<file path="src/rtl/mem_arbiter.sv">
// Two-port memory arbiter: fetch (F) and data (D) share one memory.
// D has priority; F is forced through after STARVE_LIMIT D grants.
module mem_arbiter #(
    parameter int STARVE_LIMIT = 4,
    parameter int TIMEOUT      = 255
) (
    input  logic        clk,
    input  logic        reset,
    input  logic        f_req,
    input  logic        d_req,
    input  logic [31:0] f_addr,
    input  logic [31:0] d_addr,
    input  logic        d_write,
    input  logic        d_signed,
    input  logic [1:0]  d_size,
    input  logic [31:0] d_wdata,
    output logic        f_gnt,
    output logic        d_gnt,
    output logic        f_done,
    output logic        d_done,
    output logic [31:0] f_rdata,
    output logic [31:0] d_rdata,
    output logic        f_fault,
    output logic        d_fault,
    output logic        mem_en,
    output logic        mem_write,
    output logic        mem_signed,
    output logic [1:0]  mem_size,
    output logic [31:0] mem_addr,
    output logic [31:0] mem_wdata,
    input  logic [31:0] mem_rdata,
    input  logic        mem_busy,
    input  logic        mem_fault
);

    typedef enum logic [1:0] {
        IDLE,
        BUSY,
        DONE
    } state_e;

    localparam logic [2:0] SLIM  = 3'(STARVE_LIMIT);
    localparam logic [7:0] TLAST = 8'(TIMEOUT - 1);

    state_e      state_q, state_d;
    logic        win_q, win_d;
    logic [31:0] addr_q, addr_d;
    logic [31:0] wdata_q, wdata_d;
    logic        write_q, write_d;
    logic        signed_q, signed_d;
    logic [1:0]  size_q, size_d;
    logic [2:0]  starve_q, starve_d;
    logic [7:0]  tmo_q, tmo_d;
    logic        fault_q, fault_d;
    logic [31:0] f_rdata_q, f_rdata_d;
    logic [31:0] d_rdata_q, d_rdata_d;

    logic any_req;
    logic pick_d;

    // Arbitration: D wins unless F is waiting and has been starved out.
    always_comb begin
        any_req = f_req | d_req;
        pick_d  = d_req & ~(f_req & (starve_q == SLIM));
    end

    // Next-state, command capture, completion/timeout and grant pulses.
    always_comb begin
        state_d   = state_q;
        win_d     = win_q;
        addr_d    = addr_q;
        wdata_d   = wdata_q;
        write_d   = write_q;
        signed_d  = signed_q;
        size_d    = size_q;
        starve_d  = starve_q;
        tmo_d     = tmo_q;
        fault_d   = fault_q;
        f_rdata_d = f_rdata_q;
        d_rdata_d = d_rdata_q;
        f_gnt     = 1'b0;
        d_gnt     = 1'b0;
        unique case (state_q)
            IDLE: begin
                if (any_req && !reset) begin
                    state_d = BUSY;
                    win_d   = pick_d;
                    tmo_d   = 8'd0;
                    f_gnt   = ~pick_d;
                    d_gnt   = pick_d;
                    if (pick_d) begin
                        addr_d   = d_addr;
                        wdata_d  = d_wdata;
                        write_d  = d_write;
                        signed_d = d_signed;
                        size_d   = d_size;
                        if (f_req && starve_q != SLIM) begin
                            starve_d = starve_q + 3'd1;
                        end
                    end else begin
                        addr_d   = f_addr;
                        wdata_d  = 32'd0;
                        write_d  = 1'b0;
                        signed_d = 1'b0;
                        size_d   = 2'b10;
                        starve_d = 3'd0;
                    end
                end
            end
            BUSY: begin
                if (!mem_busy) begin
                    state_d = DONE;
                    fault_d = mem_fault;
                    if (win_q) d_rdata_d = mem_rdata;
                    else       f_rdata_d = mem_rdata;
                end else if (tmo_q == TLAST) begin
                    state_d = DONE;
                    fault_d = 1'b1;
                    if (win_q) d_rdata_d = 32'd0;
                    else       f_rdata_d = 32'd0;
                end else begin
                    tmo_d = tmo_q + 8'd1;
                end
            end
            DONE: begin
                state_d = IDLE;
            end
            default: begin
                state_d = IDLE;
            end
        endcase
    end

    // Memory command and per-port results decoded from registered state.
    always_comb begin
        mem_en     = (state_q == BUSY);
        mem_write  = mem_en & write_q;
        mem_signed = signed_q;
        mem_size   = size_q;
        mem_addr   = addr_q;
        mem_wdata  = wdata_q;
        f_done     = (state_q == DONE) & ~win_q;
        d_done     = (state_q == DONE) & win_q;
        f_fault    = f_done & fault_q;
        d_fault    = d_done & fault_q;
        f_rdata    = f_rdata_q;
        d_rdata    = d_rdata_q;
    end

    // State registers with synchronous reset.
    always_ff @(posedge clk) begin
        if (reset) begin
            state_q   <= IDLE;
            win_q     <= 1'b0;
            addr_q    <= 32'd0;
            wdata_q   <= 32'd0;
            write_q   <= 1'b0;
            signed_q  <= 1'b0;
            size_q    <= 2'b00;
            starve_q  <= 3'd0;
            tmo_q     <= 8'd0;
            fault_q   <= 1'b0;
            f_rdata_q <= 32'd0;
            d_rdata_q <= 32'd0;
        end else begin
            state_q   <= state_d;
            win_q     <= win_d;
            addr_q    <= addr_d;
            wdata_q   <= wdata_d;
            write_q   <= write_d;
            signed_q  <= signed_d;
            size_q    <= size_d;
            starve_q  <= starve_d;
            tmo_q     <= tmo_d;
            fault_q   <= fault_d;
            f_rdata_q <= f_rdata_d;
            d_rdata_q <= d_rdata_d;
        end
    end

endmodule

</file>
<file path="config.mk">
export PLATFORM = ihp-sg13g2
export DESIGN_NAME = mem_arbiter
export DESIGN_NICKNAME = d
export VERILOG_FILES = /design/src/rtl/mem_arbiter.sv
export SDC_FILE = /design/constraint.sdc
export NUM_CORES = 1
export LEC_CHECK = 0
export BUFFER_PORTS_ARGS = -buffer_cell sg13g2_buf_4
export CAP_MARGIN = 20
export CORE_UTILIZATION = 37
export CTS_CLUSTER_DIAMETER = 120
export CTS_CLUSTER_SIZE = 8
export DETAILED_ROUTE_END_ITERATION = 6
export PLACE_DENSITY = 0.61
export SLEW_MARGIN = 25
export SYNTH_ARGS = -nofsm -noshare
export SYNTH_HDL_FRONTEND = slang
export SYNTH_SLANG_ARGS = --single-unit
</file>
<file path="constraint.sdc">
create_clock -name clk -period 2.9 [get_ports clk]
set_clock_uncertainty 0.15 [all_clocks]
set_input_delay 0.435 -clock clk [delete_from_list [all_inputs] [get_ports clk]]
set_output_delay 0.435 -clock clk [all_outputs]
set_load 0.01 [all_outputs]
</file>
# Yosys cells after proc, flatten, opt, wreduce, memory -nomap -nowiden
# Index checks and enable logic that the tools add are counted.
# totals
memories,0
reg_bits,147
mem_bits_rw,0
out_inout_bits,139
latchBits,0
word_cells,81
input_bits,138
romBits,0
# op_classes
shift,0
magnitude_cmp,0
eq_ne,14
multipliers,0
n_mux,29
n_reduce_logical,13
div_mod_pow,0
n_bitwise,11
addsub,2
# ops
op,n
two-way mux 32 bit,10
two-way mux 8 bit,3
case mux 8 bit (2 select lines),1
AND reduction 4 bit,3
!= test 2 bit (second input constant),5
adder 8 x 1 -> 8 bit (second input constant),1
== test 8 bit (second input constant),1
two-way mux 1 bit,8
two-way mux 2 bit,4
bitwise AND 1 bit,7
two-way mux 3 bit,2
!= test 2 x 1 -> 1 bit (second input constant),3
AND reduction 2 bit,3
case mux 2 bit (2 select lines),1
nonzero test 2 bit,2
adder 3 x 1 -> 3 bit (second input constant),1
== test 3 bit (second input constant),1
!= test 3 x 2 -> 1 bit (second input constant),1
!= test 3 bit (second input constant),1
NOT 1 bit,3
AND reduction 3 bit,1
== test 2 x 1 -> 1 bit (second input constant),1
== test 2 bit (second input constant),1
logical AND 1 bit,2
3 further kinds,3

# Depth between registers and ports, before layout
# Gate-level depths: netlist of run 1.
# depth
depth_word,7
ltp_mapped,8
depth_no_buf,5

# Worst setup path after synthesis of run 1
# Ideal clock, no wire load.
# synth_path
kind,in2out
from,in f_req
to,out f_gnt
n_path_buf,2
path_slack_ps,1336
cell_stages,5
arrival_time_ps,979
required_time_ps,2315
path_cell_list,and2_1 -> a21oi_1 -> buf_1 -> buf_1 -> nor3_1
# synth_via
elab_chain_len,6
word_cells_on_any_way,8
cone_classes,2 x mux; 5 x bitwise; 1 x reduce/logical
# synth_rtl
item,line,text
start: declaration,9,"input logic f_req,"
bitwise AND 1 bit,64,pick_d = d_req & ~(f_req & (starve_q == SLIM));
NOT 1 bit,64,
bitwise AND 1 bit,64,
NOT 1 bit,89,f_gnt = ~pick_d;
two-way mux 1 bit *,85,if (any_req && !reset) begin
two-way mux 1 bit *,83,unique case (state_q)
end: declaration,17,"output logic f_gnt,"
# Mark *: on every way between the ends. The rest lies on a longest branch, timed or not.

# Final worst setup path of run 1
# layout_path
from,reg state_q[1]
to,out f_gnt
# layout_via
elab_chain_len,2
# layout_rtl
item,line,text
start: declaration,45,"state_e state_q, state_d;"
start signal: assignment,166,state_q <= state_d;
logical NOT 2 bit,83,
two-way mux 1 bit,83,
# Every way passes these cells.

==> flow_summary.yaml, run 1 <==
status:
  status: "finished with violations"
  violations: "fanout limit"
detailed_routing:
  highest_layer: "Metal5"
  wl_metal3_um: 17550
  drt_iter0_drc: 289
  wl_metal4_um: 315
  drt-total-wl_um: 33920
  via_count: 7135
  wl_metal2_um: 16050
  drc: 0
  detail-route-antenna-nets: 0
  vias_per_cell: 5.273
  routedWlPerCell_um: 25.07
  first_pass_iters: 4
cts:
  numCtsBuffers: 49
  ctsHoldBuffers: 0
  cts_root_buf: "buf_8"
  cts_max_level: 5
  clock_path_buffers: 3
  clk_pin_slew_ns: 0.03
  cts_setup_buffers: 0
  worstSkewPairLatency_ns: 0.37
  clock_sinks: 147
  post_cts_resized: 0
  tritoncts: "done"
run:
  cap_violations: 0
global_route:
  grt_pass1_wl_um: 52620
  track_usage_pct: 8.755
  overflow: 0
  first_global_vias: 7817
  antenna_found_initial: 0
  grt_max_degree: 17
setup_path:
  arrival_ns: 1.59
  critPathRequiredTime_ns: 2.32
  critical_path.startpoint: "state_q[1]$_SDFFE_PP0P_"
  endpoint_kind: "primary output"
  cp-start-kind: "flip-flop"
  critPathMaxFanout: 8
  worstSetupPathType: "flip-flop to primary output"
  r2r_start: "tmo_q[4]$_SDFFE_PP0P_"
layout:
  seqCellArea_sq_um: 7201
  drive_gt1_share_pct: 24.46
  nets: 1480
  area_delta_synth_final_pct: 47.33
  n_fill_cell: 2017
  n_antenna_cell: 0
  multi_input_area_sq_um: 4924
synth:
  synth_comb_area_leader: "compound AO/OA/AOI/OAI gates"
  ys_types: 30
  ys_seq_elements: 147
  synth-seq-area-share_pct: 52.31
  synth_largest_area_cell: "dfrbpq_1"
  synth_ff_type: "dfrbpq_1"
  synthesis.area_sq_um: 13770
  netlist_instances: 844
  synth_top_area_share_pct: 52.31
  synthTopCellsByCount: "147 x dfrbpq_1, 140 x a21oi_1, 140 x inv_1, 79 x nand2_1, 67 x nand3_1"
  synth_compound_area_share_pct: 19.15
  ys.warnings.count: 1
  synth_xor_area_share_pct: 0.4218
  synth_area_leaders: "dfrbpq_1 52%, a21oi_1 9.2%, a221oi_1 6.9%, inv_1 5.5%, nand3_1 4.4%"
  synth_area_per_cell_sq_um: 16.31
  synth.most_common_cell: "dfrbpq_1"
  synthSimpleGateAreaFrac_pct: 11.85
  muxShareOfSynthArea_pct: 4.350
power:
  power_frac_clock_pct: 40.3
  p_switching_w: 0.001078
  p_int_w: 0.004812
  pwr-share-seq_pct: 49.6
  pwr-share-comb_pct: 10.1
  p_total_w: 0.005890
  p_leak_nw: 1155
  ir_worst_vdd_uv: 4739
  p_per_area_nw_per_um2: 290.4
  switching_share_pct: 18.30
min_path:
  hp-class: "input pin to flip-flop"
  hp-start: "mem_fault"
die:
  die_h_um: 227.9
  taps: 0
  die_area_sq_um: 51930
  pin_count: 277
  rows: 50
  core_area_sq_um: 36380
  initial_core_util_pct: 37.84
  die_w_um: 227.9
placed_design:
  io_buffers: 276
  dp_hpwl_um: 27370
  routabilityCongestion: 0.5927
timing:
  finalSetupViolations: 0
  drv_fanout: 1
  post-route-min-period_ns: 2.177
  finalHoldViolCount: 0
  relSlewSlack_pct: 86.43
  min_period_over_period_pct: 75.07
  fmax_mhz: 459.3
  slew_violations: 0
  grt_setup_unrepaired: "false"
  final.setup.tns_ns: 0
  tightest_slew_ns: 0.3403
-- per-stage QoR --
step / hold slack [ns] / instance area [sq um] / setup WS, ns / util (%) / cells
CTS: 0.06736 / 20280 / 0.6980 / 55.75 / 1353
global placement: 0.1365 / 18710 / 1.043 / 51.42 / 1291
detailed placement: 0.1385 / 18710 / 0.9924 / 51.42 / 1291
floorplan: 0.1220 / 14830 / 1.336 / - / 990
global route: 0.06717 / 20280 / 0.5462 / 55.75 / 1353
finish: 0.09260 / 20280 / 0.7230 / 55.75 / 1353
-- worst paths after layout --
| kind | to | slack, ns | depth (start not counted) |
|---|---|---|---|
| hold / removal | fault_q$_SDFFE_PP0P_ | 0.09 | 3 |
| hold reg to reg | mem_wdata[28]$_SDFFE_PP0P_ | 0.14 | 2 |
| setup / recovery | f_gnt | 0.72 | 5 |
| setup reg to reg | f_rdata[14]$_SDFFE_PP0P_ | 1.02 | 7 |
-- state kept, by name, summed over array words and instances (netlist names) --
signal      flops
state_q         2
tmo_q           8
write_q         1
mem_addr       32
fault_q         1
d_rdata        32
mem_signed      1
f_rdata        32
mem_size        2
win_q           1
starve_q        3
mem_wdata      32
-- placed cells by master (no fill, tap or decap), types with 3 or more instances in the layout --
| cell | netlist | routed |
|---|---|---|
| a221oi_1 | 65 | 65 |
| inv_1 | 140 | 153 |
| mux2_1 | 33 | 33 |
| xnor2_1 | 4 | 4 |
| nand3_1 | 67 | 67 |
| buf_16 | 7 | 16 |
| and2_1 | 10 | 10 |
| or2_1 | 3 | 3 |
| dfrbpq_1 | 147 | 147 |
| nor2_1 | 8 | 8 |
| nor3_1 | 11 | 11 |
| buf_8 | 0 | 33 |
| buf_1 | 54 | 99 |
| nand4_1 | 3 | 3 |
| nand2_1 | 79 | 79 |
| buf_2 | 13 | 3 |
| buf_4 | 3 | 276 |
| o21ai_1 | 41 | 41 |
| tiehi | 1 | 147 |
| a21oi_1 | 140 | 140 |
-- critical path, cell delays in order, from the launching register on --
cell	delay (ns)
dfrbpq_1	0.21
nor2_1	0.25
nand2_1	0.29
buf_1	0.21
nor3_1	0.13
buf_4	0.14
-- cells by family after synthesis --
kind of cell,after synthesis
AND/OR/NAND/NOR,192
AO/OA/AOI/OAI,250
buffers and inverters,217
multiplexers,33
XOR/XNOR,4
flip-flops,147
other,1
-- metal layers --
| metal | global-route usage (%) | vias to the layer above |
|---|---|---|
| Metal1 | - | 3859 |
| Metal3 | 16.05 | 80 |
| Metal4 | 0 | 2 |
| Metal5 | 0 | - |
| Metal2 | 19.17 | 3194 |
-- power groups by stage --
stage               sequential (W)  clock, W  combinational (W)
floorplan                  0.00295         0           0.000281
global placement           0.00294         0           0.000587
detailed placement         0.00294         0           0.000590
CTS                        0.00292   0.00241           0.000593
global route               0.00293   0.00252           0.000656
finish                     0.00292   0.00238           0.000594
-- layout make-up --
cell class / count / area share, %
clock buffers: 49 / 7.416
flip-flops and latches: 147 / 35.51
clock inverters: 13 / 0.3489
inverters: 140 / 3.757
repair buffers: 378 / 23.43
multi-input cells: 479 / 24.28
tie cells: 147 / 5.260
Note: power is estimated with default switching activity, not from simulation.
==> inputs of run 2 (changes only) <==
PLACE_DENSITY = 0.64   (was 0.61)
clock period = 2 ns   (was 2.9 ns; I/O delays follow)
==> run 2 against run 1 <==
The run still ends with fanout limit unresolved. Non-clock buffer count rose by 81. Register-to-register slack got worse by 0.64 ns. Clock power rose by 44%. Power rose by 47%. Sequential cell count did not move. Critical path depth fell by 1. Core utilization rose by 3.5 points. Clock-buffer cell count did not move. Combinational power rose by 63%. Critical path type unchanged.
==> flow_summary.yaml, run 2 (same netlist as run 1, synthesis figures left out) <==
status:
  status: "finished with violations"
  violations: "fanout limit"
timing:
  finalHoldViolCount: 0
  drv_fanout: 1
  slew_violations: 0
  timing.hold.ws_ns: 0.02326
  final.setup.tns_ns: 0
  min_period_over_period_pct: 90.71
  relSlewSlack_pct: 89.00
  fmax_mhz: 551.2
  post-route-min-period_ns: 1.814
  finalSetupViolations: 0
  tightest_slew_ns: 0.2759
  grt_setup_unrepaired: "false"
power:
  p_total_w: 0.008638
  p_per_area_nw_per_um2: 400.7
  p_leak_nw: 1099
  ir_worst_vdd_uv: 6867
layout:
  n_antenna_cell: 0
  nets: 1561
  drive_gt1_share_pct: 23.50
  area_delta_synth_final_pct: 56.61
  final_cell_mix: "276 x buf_4, 153 x inv_1, 147 x dfrbpq_1, 147 x tiehi, 140 x a21oi_1"
  final_common_cell: "buf_4"
cts:
  clock_sinks: 147
  ctsHoldBuffers: 70
  cts_max_level: 5
  clock_path_buffers: 3
  cts_setup_buffers: 0
  cts_root_buf: "buf_8"
  clk_pin_slew_ns: 0.03
  worstSkewPairLatency_ns: 0.37
  post_cts_resized: 0
  numCtsBuffers: 49
  tritoncts: "done"
global_route:
  first_global_vias: 8044
  overflow: 0
  track_usage_pct: 9.007
  antenna_found_initial: 0
  grt_pass1_wl_um: 54600
  grt_max_degree: 17
placed_design:
  routabilityCongestion: 0.5907
  io_buffers: 276
  dp_hpwl_um: 27740
detailed_routing:
  via_count: 7463
  vias_per_cell: 5.204
  wl_metal2_um: 16950
  wl_metal3_um: 17550
  detail-route-antenna-nets: 0
  drt_iter0_drc: 289
  routedWlPerCell_um: 24.46
  wl_metal4_um: 584
  first_pass_iters: 7
  drc: 0
  drt-total-wl_um: 35080
  highest_layer: "Metal4"
setup_path:
  cp_slowest_cell: "nand2_1"
  path_buf_inv: 1
  crit_chain: "nor2_1 -> nand2_1 -> nor3_1 -> buf_4"
  endpoint_kind: "primary output"
  critPathRequiredTime_ns: 1.55
  cp-start-kind: "flip-flop"
  cpLargestDelayFamily: "simple AND/OR/NAND/NOR gates"
  worstSetupPathType: "flip-flop to primary output"
  cpPeakStageDelay_ns: 0.27
  arrival_ns: 1.36
  critPathMaxFanout: 6
  critical_path.startpoint: "state_q[0]$_SDFFE_PP0P_"
  r2r_start: "tmo_q[3]$_SDFFE_PP0P_"
die:
  pin_count: 277
  rows: 50
  core_area_sq_um: 36380
  die_h_um: 227.9
  die_w_um: 227.9
  taps: 0
  die_area_sq_um: 51930
  initial_core_util_pct: 37.84
min_path:
  hp-class: "input pin to flip-flop"
  hp-start: "d_size[1]"
run:
  cap_violations: 0
-- run 2: worst register-to-register path, stage delays in order (launching register included) --
cell and delay (ns):
dfrbpq_1 0.20, nand4_1 0.27, or4_1 0.29, a21oi_2 0.15, buf_2 0.18, buf_2 0.16
a221oi_1 0.10
-- run 2: final cells by class --
cell class / count / area [sq um]
clock inverter: 13 / 70.76
clock buffer: 49 / 1504
multi-input combinational: 479 / 4924
tie: 147 / 1067
timing repair buffer: 459 / 6029
fill: 1933 / 14820
sequential: 147 / 7201
inverter: 140 / 762.0
-- run 2: routing by layer --
metal   global-route usage (%)  vias to the layer above
Metal5                       0                        -
Metal4                       0                        0
Metal3                   15.91                      105
Metal2                   20.49                     3335
Metal1                       -                     4023
-- run 2: power breakdown --
group,internal (W),switching (W)
Combinational,0.000500,0.000469
Sequential,0.00417,0.0000622
Clock,0.00239,0.00104
-- run 2: stage by stage --
step                      utilization, %  instances  instance area (sq um)  setup WS (ns)
after detailed placement           51.79       1302                  18840         0.3285
after global placement             51.79       1302                  18840         0.3710
final                              59.26       1434                  21560         0.1858
after CTS                          59.26       1434                  21560         0.1612
after floorplan                        -        990                  14830         0.6986
after global routing               59.26       1434                  21560        0.08264
-- run 2: final timing paths --
check                               end  slack, ns  depth (start not counted)
max                               f_gnt       0.19                          4
max reg2reg    d_rdata[10]$_SDFFE_PP0P_       0.38                          6
min reg2reg  mem_wdata[30]$_SDFFE_PP0P_       0.14                          2
min            mem_size[1]$_SDFFE_PP0P_       0.02                          3
==> inputs of run 3 (changes only) <==
CELL_PAD_IN_SITES_DETAIL_PLACEMENT = 2   (was default)
CELL_PAD_IN_SITES_GLOBAL_PLACEMENT = 2   (was default)
CORE_UTILIZATION = 29   (was 37)
PLACE_DENSITY = 0.88   (was 0.64)
SLEW_MARGIN = default   (was 25)
==> run 3 against run 2 <==
The flow still finishes with violations (fanout limit). Clock-buffer cell count unchanged. Worst setup slack improved by 0.012 ns. Hold slack better by 0.0049 ns. Critical endpoint unchanged.
==> flow_summary.yaml, run 3 (same netlist as run 1, synthesis figures left out) <==
status:
  status: "finished with violations"
  violations: "fanout limit"
die:
  rows: 57
  die_w_um: 252.9
  core_area_sq_um: 46850
  initial_core_util_pct: 29.38
  pin_count: 277
  die_area_sq_um: 63940
  taps: 0
  die_h_um: 252.9
layout:
  drive_gt1_share_pct: 23.89
  area_delta_synth_final_pct: 56.76
  final_common_cell: "buf_4"
  fin_area_sq_um: 21580
  nets: 1567
  n_antenna_cell: 0
  final_cell_mix: "276 x buf_4, 153 x inv_1, 147 x dfrbpq_1, 147 x tiehi, 140 x a21oi_1"
global_route:
  antenna_found_initial: 0
  first_global_vias: 8936
  track_usage_pct: 10.42
  grt_max_degree: 17
  grt_pass1_wl_um: 75340
  overflow: 0
placed_design:
  placed_area_sq_um: 18870
  io_buffers: 276
  dp_hpwl_um: 34130
  routabilityCongestion: 0.5958
setup_path:
  path_buf_inv: 2
  crit_cells: 5
  critical_path.startpoint: "state_q[0]$_SDFFE_PP0P_"
  cp-start-kind: "flip-flop"
  crit_chain: "nor2_2 -> nand2_1 -> buf_2 -> nor3_1 -> buf_4"
  cpLargestDelayFamily: "simple AND/OR/NAND/NOR gates"
  cp_slowest_cell: "dfrbpq_1"
  arrival_ns: 1.35
  r2r_start: "state_q[0]$_SDFFE_PP0P_"
  reg2reg_to: "d_rdata[22]$_SDFFE_PP0P_"
  r2r_slack_ns: 0.34
  critPathRequiredTime_ns: 1.55
  cpPeakStageDelay_ns: 0.21
  critPathMaxFanout: 7
  worst-r2r-cell-count: 6
  worstSetupEndpoint: "f_gnt"
  worstSetupPathType: "flip-flop to primary output"
  endpoint_kind: "primary output"
timing:
  slew_violations: 0
  drv_fanout: 1
  finalSetupViolations: 0
  relSlewSlack_pct: 85.78
  min_period_over_period_pct: 90.11
  finalHoldViolCount: 0
  grt_setup_unrepaired: "false"
  final.setup.tns_ns: 0
  tightest_slew_ns: 0.3565
  post-route-min-period_ns: 1.802
  fmax_mhz: 554.9
cts:
  clk_pin_slew_ns: 0.03
  cts_root_buf: "buf_8"
  cts_setup_buffers: 0
  cts_max_level: 5
  tritoncts: "done"
  clock_sinks: 147
  clock_path_buffers: 3
  worstSkewPairLatency_ns: 0.37
  numCtsBuffers: 49
detailed_routing:
  vias_per_cell: 5.649
  via_count: 8134
  drt_iter0_drc: 443
  routedWlPerCell_um: 35.10
  detail-route-antenna-nets: 0
  wl_metal4_um: 1467
  first_pass_iters: 4
  wl_metal2_um: 27910
  drt-total-wl_um: 50550
  wl_metal3_um: 21150
  drc: 0
run:
  cap_violations: 0
min_path:
  hp-class: "input pin to flip-flop"
  min_delay_path_depth: 3
power:
  ir_worst_vdd_uv: 6317
  p_per_area_nw_per_um2: 409.4
  p_leak_nw: 1726
-- run 3: cell types whose count changed in the layout (fill, tap and decap cells not counted), sizes merged --
cell and delta:
dlygate4sd3 -1, buf +7
-- run 3: worst min-delay path by stage --
| stage | from | endpoint | slack [ns] |
|---|---|---|---|
| 2_1_floorplan | write_q$_SDFFE_PP0P_ | write_q$_SDFFE_PP0P_ | 0.12 |
| 3_3_place_gp | mem_wdata[13]$_SDFFE_PP0P_ | mem_wdata[13]$_SDFFE_PP0P_ | 0.13 |
| 3_5_place_dp | mem_wdata[25]$_SDFFE_PP0P_ | mem_wdata[25]$_SDFFE_PP0P_ | 0.14 |
| 4_1_cts | mem_busy | tmo_q[1]$_SDFFE_PP0P_ | 0.006 |
| 5_1_grt | mem_busy | tmo_q[1]$_SDFFE_PP0P_ | 0.02 |
| 6_report | mem_busy | tmo_q[1]$_SDFFE_PP0P_ | 0.03 |
-- run 3: repair_timing --
item,4_1_cts,5_1_grt
gates resized for setup,1,1
endpoints found under the setup margin,1,1
endpoints found under the hold margin,92,0
hold buffers,69,0
-- run 3: final cells by class --
class                           instances  area (sq um)
Timing Repair Buffer                  465          6046
Clock inverter                         13         70.76
Clock buffer                           49          1504
Inverter                              140         762.0
Sequential cell                       147          7201
Multi-Input combinational cell        479          4928
Tie cell                              147          1067
Fill cell                            2991         25270
-- run 3: power by group --
part	switching (W)	internal [W]	total, W
combinational	0.000556	0.000500	0.00106
sequential	0.0000668	0.00417	0.00424
clock	0.00115	0.00239	0.00354
total	0.00177	0.00706	0.00884
-- run 3: per-stage QoR --
step                setup WS, ns  util, %  total power, W  cells  hold slack (ns)
global placement          0.3659    40.28        0.005151   1309           0.1348
detailed placement        0.3416    40.28        0.005186   1309           0.1394
floorplan                 0.6986        -        0.004682    990           0.1220
finish                    0.1979    46.06        0.008835   1440          0.02812
global route             0.04100    46.06        0.009141   1440          0.01904
CTS                       0.1416    46.06        0.008843   1440         0.006381
-- run 3: worst reg2reg max path, stage by stage, from the launching register on --
cell	delay, ns
dfrbpq_1	0.23
nand2b_1	0.12
nor2_1	0.22
buf_2	0.18
buf_1	0.18
nand3_1	0.20
a221oi_1	0.23
-- run 3: metal layers --
layer,part of all wire [%],track usage [%],vias up
Metal1,-,-,4048
Metal2,55,27.45,3906
Metal3,42,15.22,178
Metal4,2.9,0.3646,2
Metal5,0.040,0,-
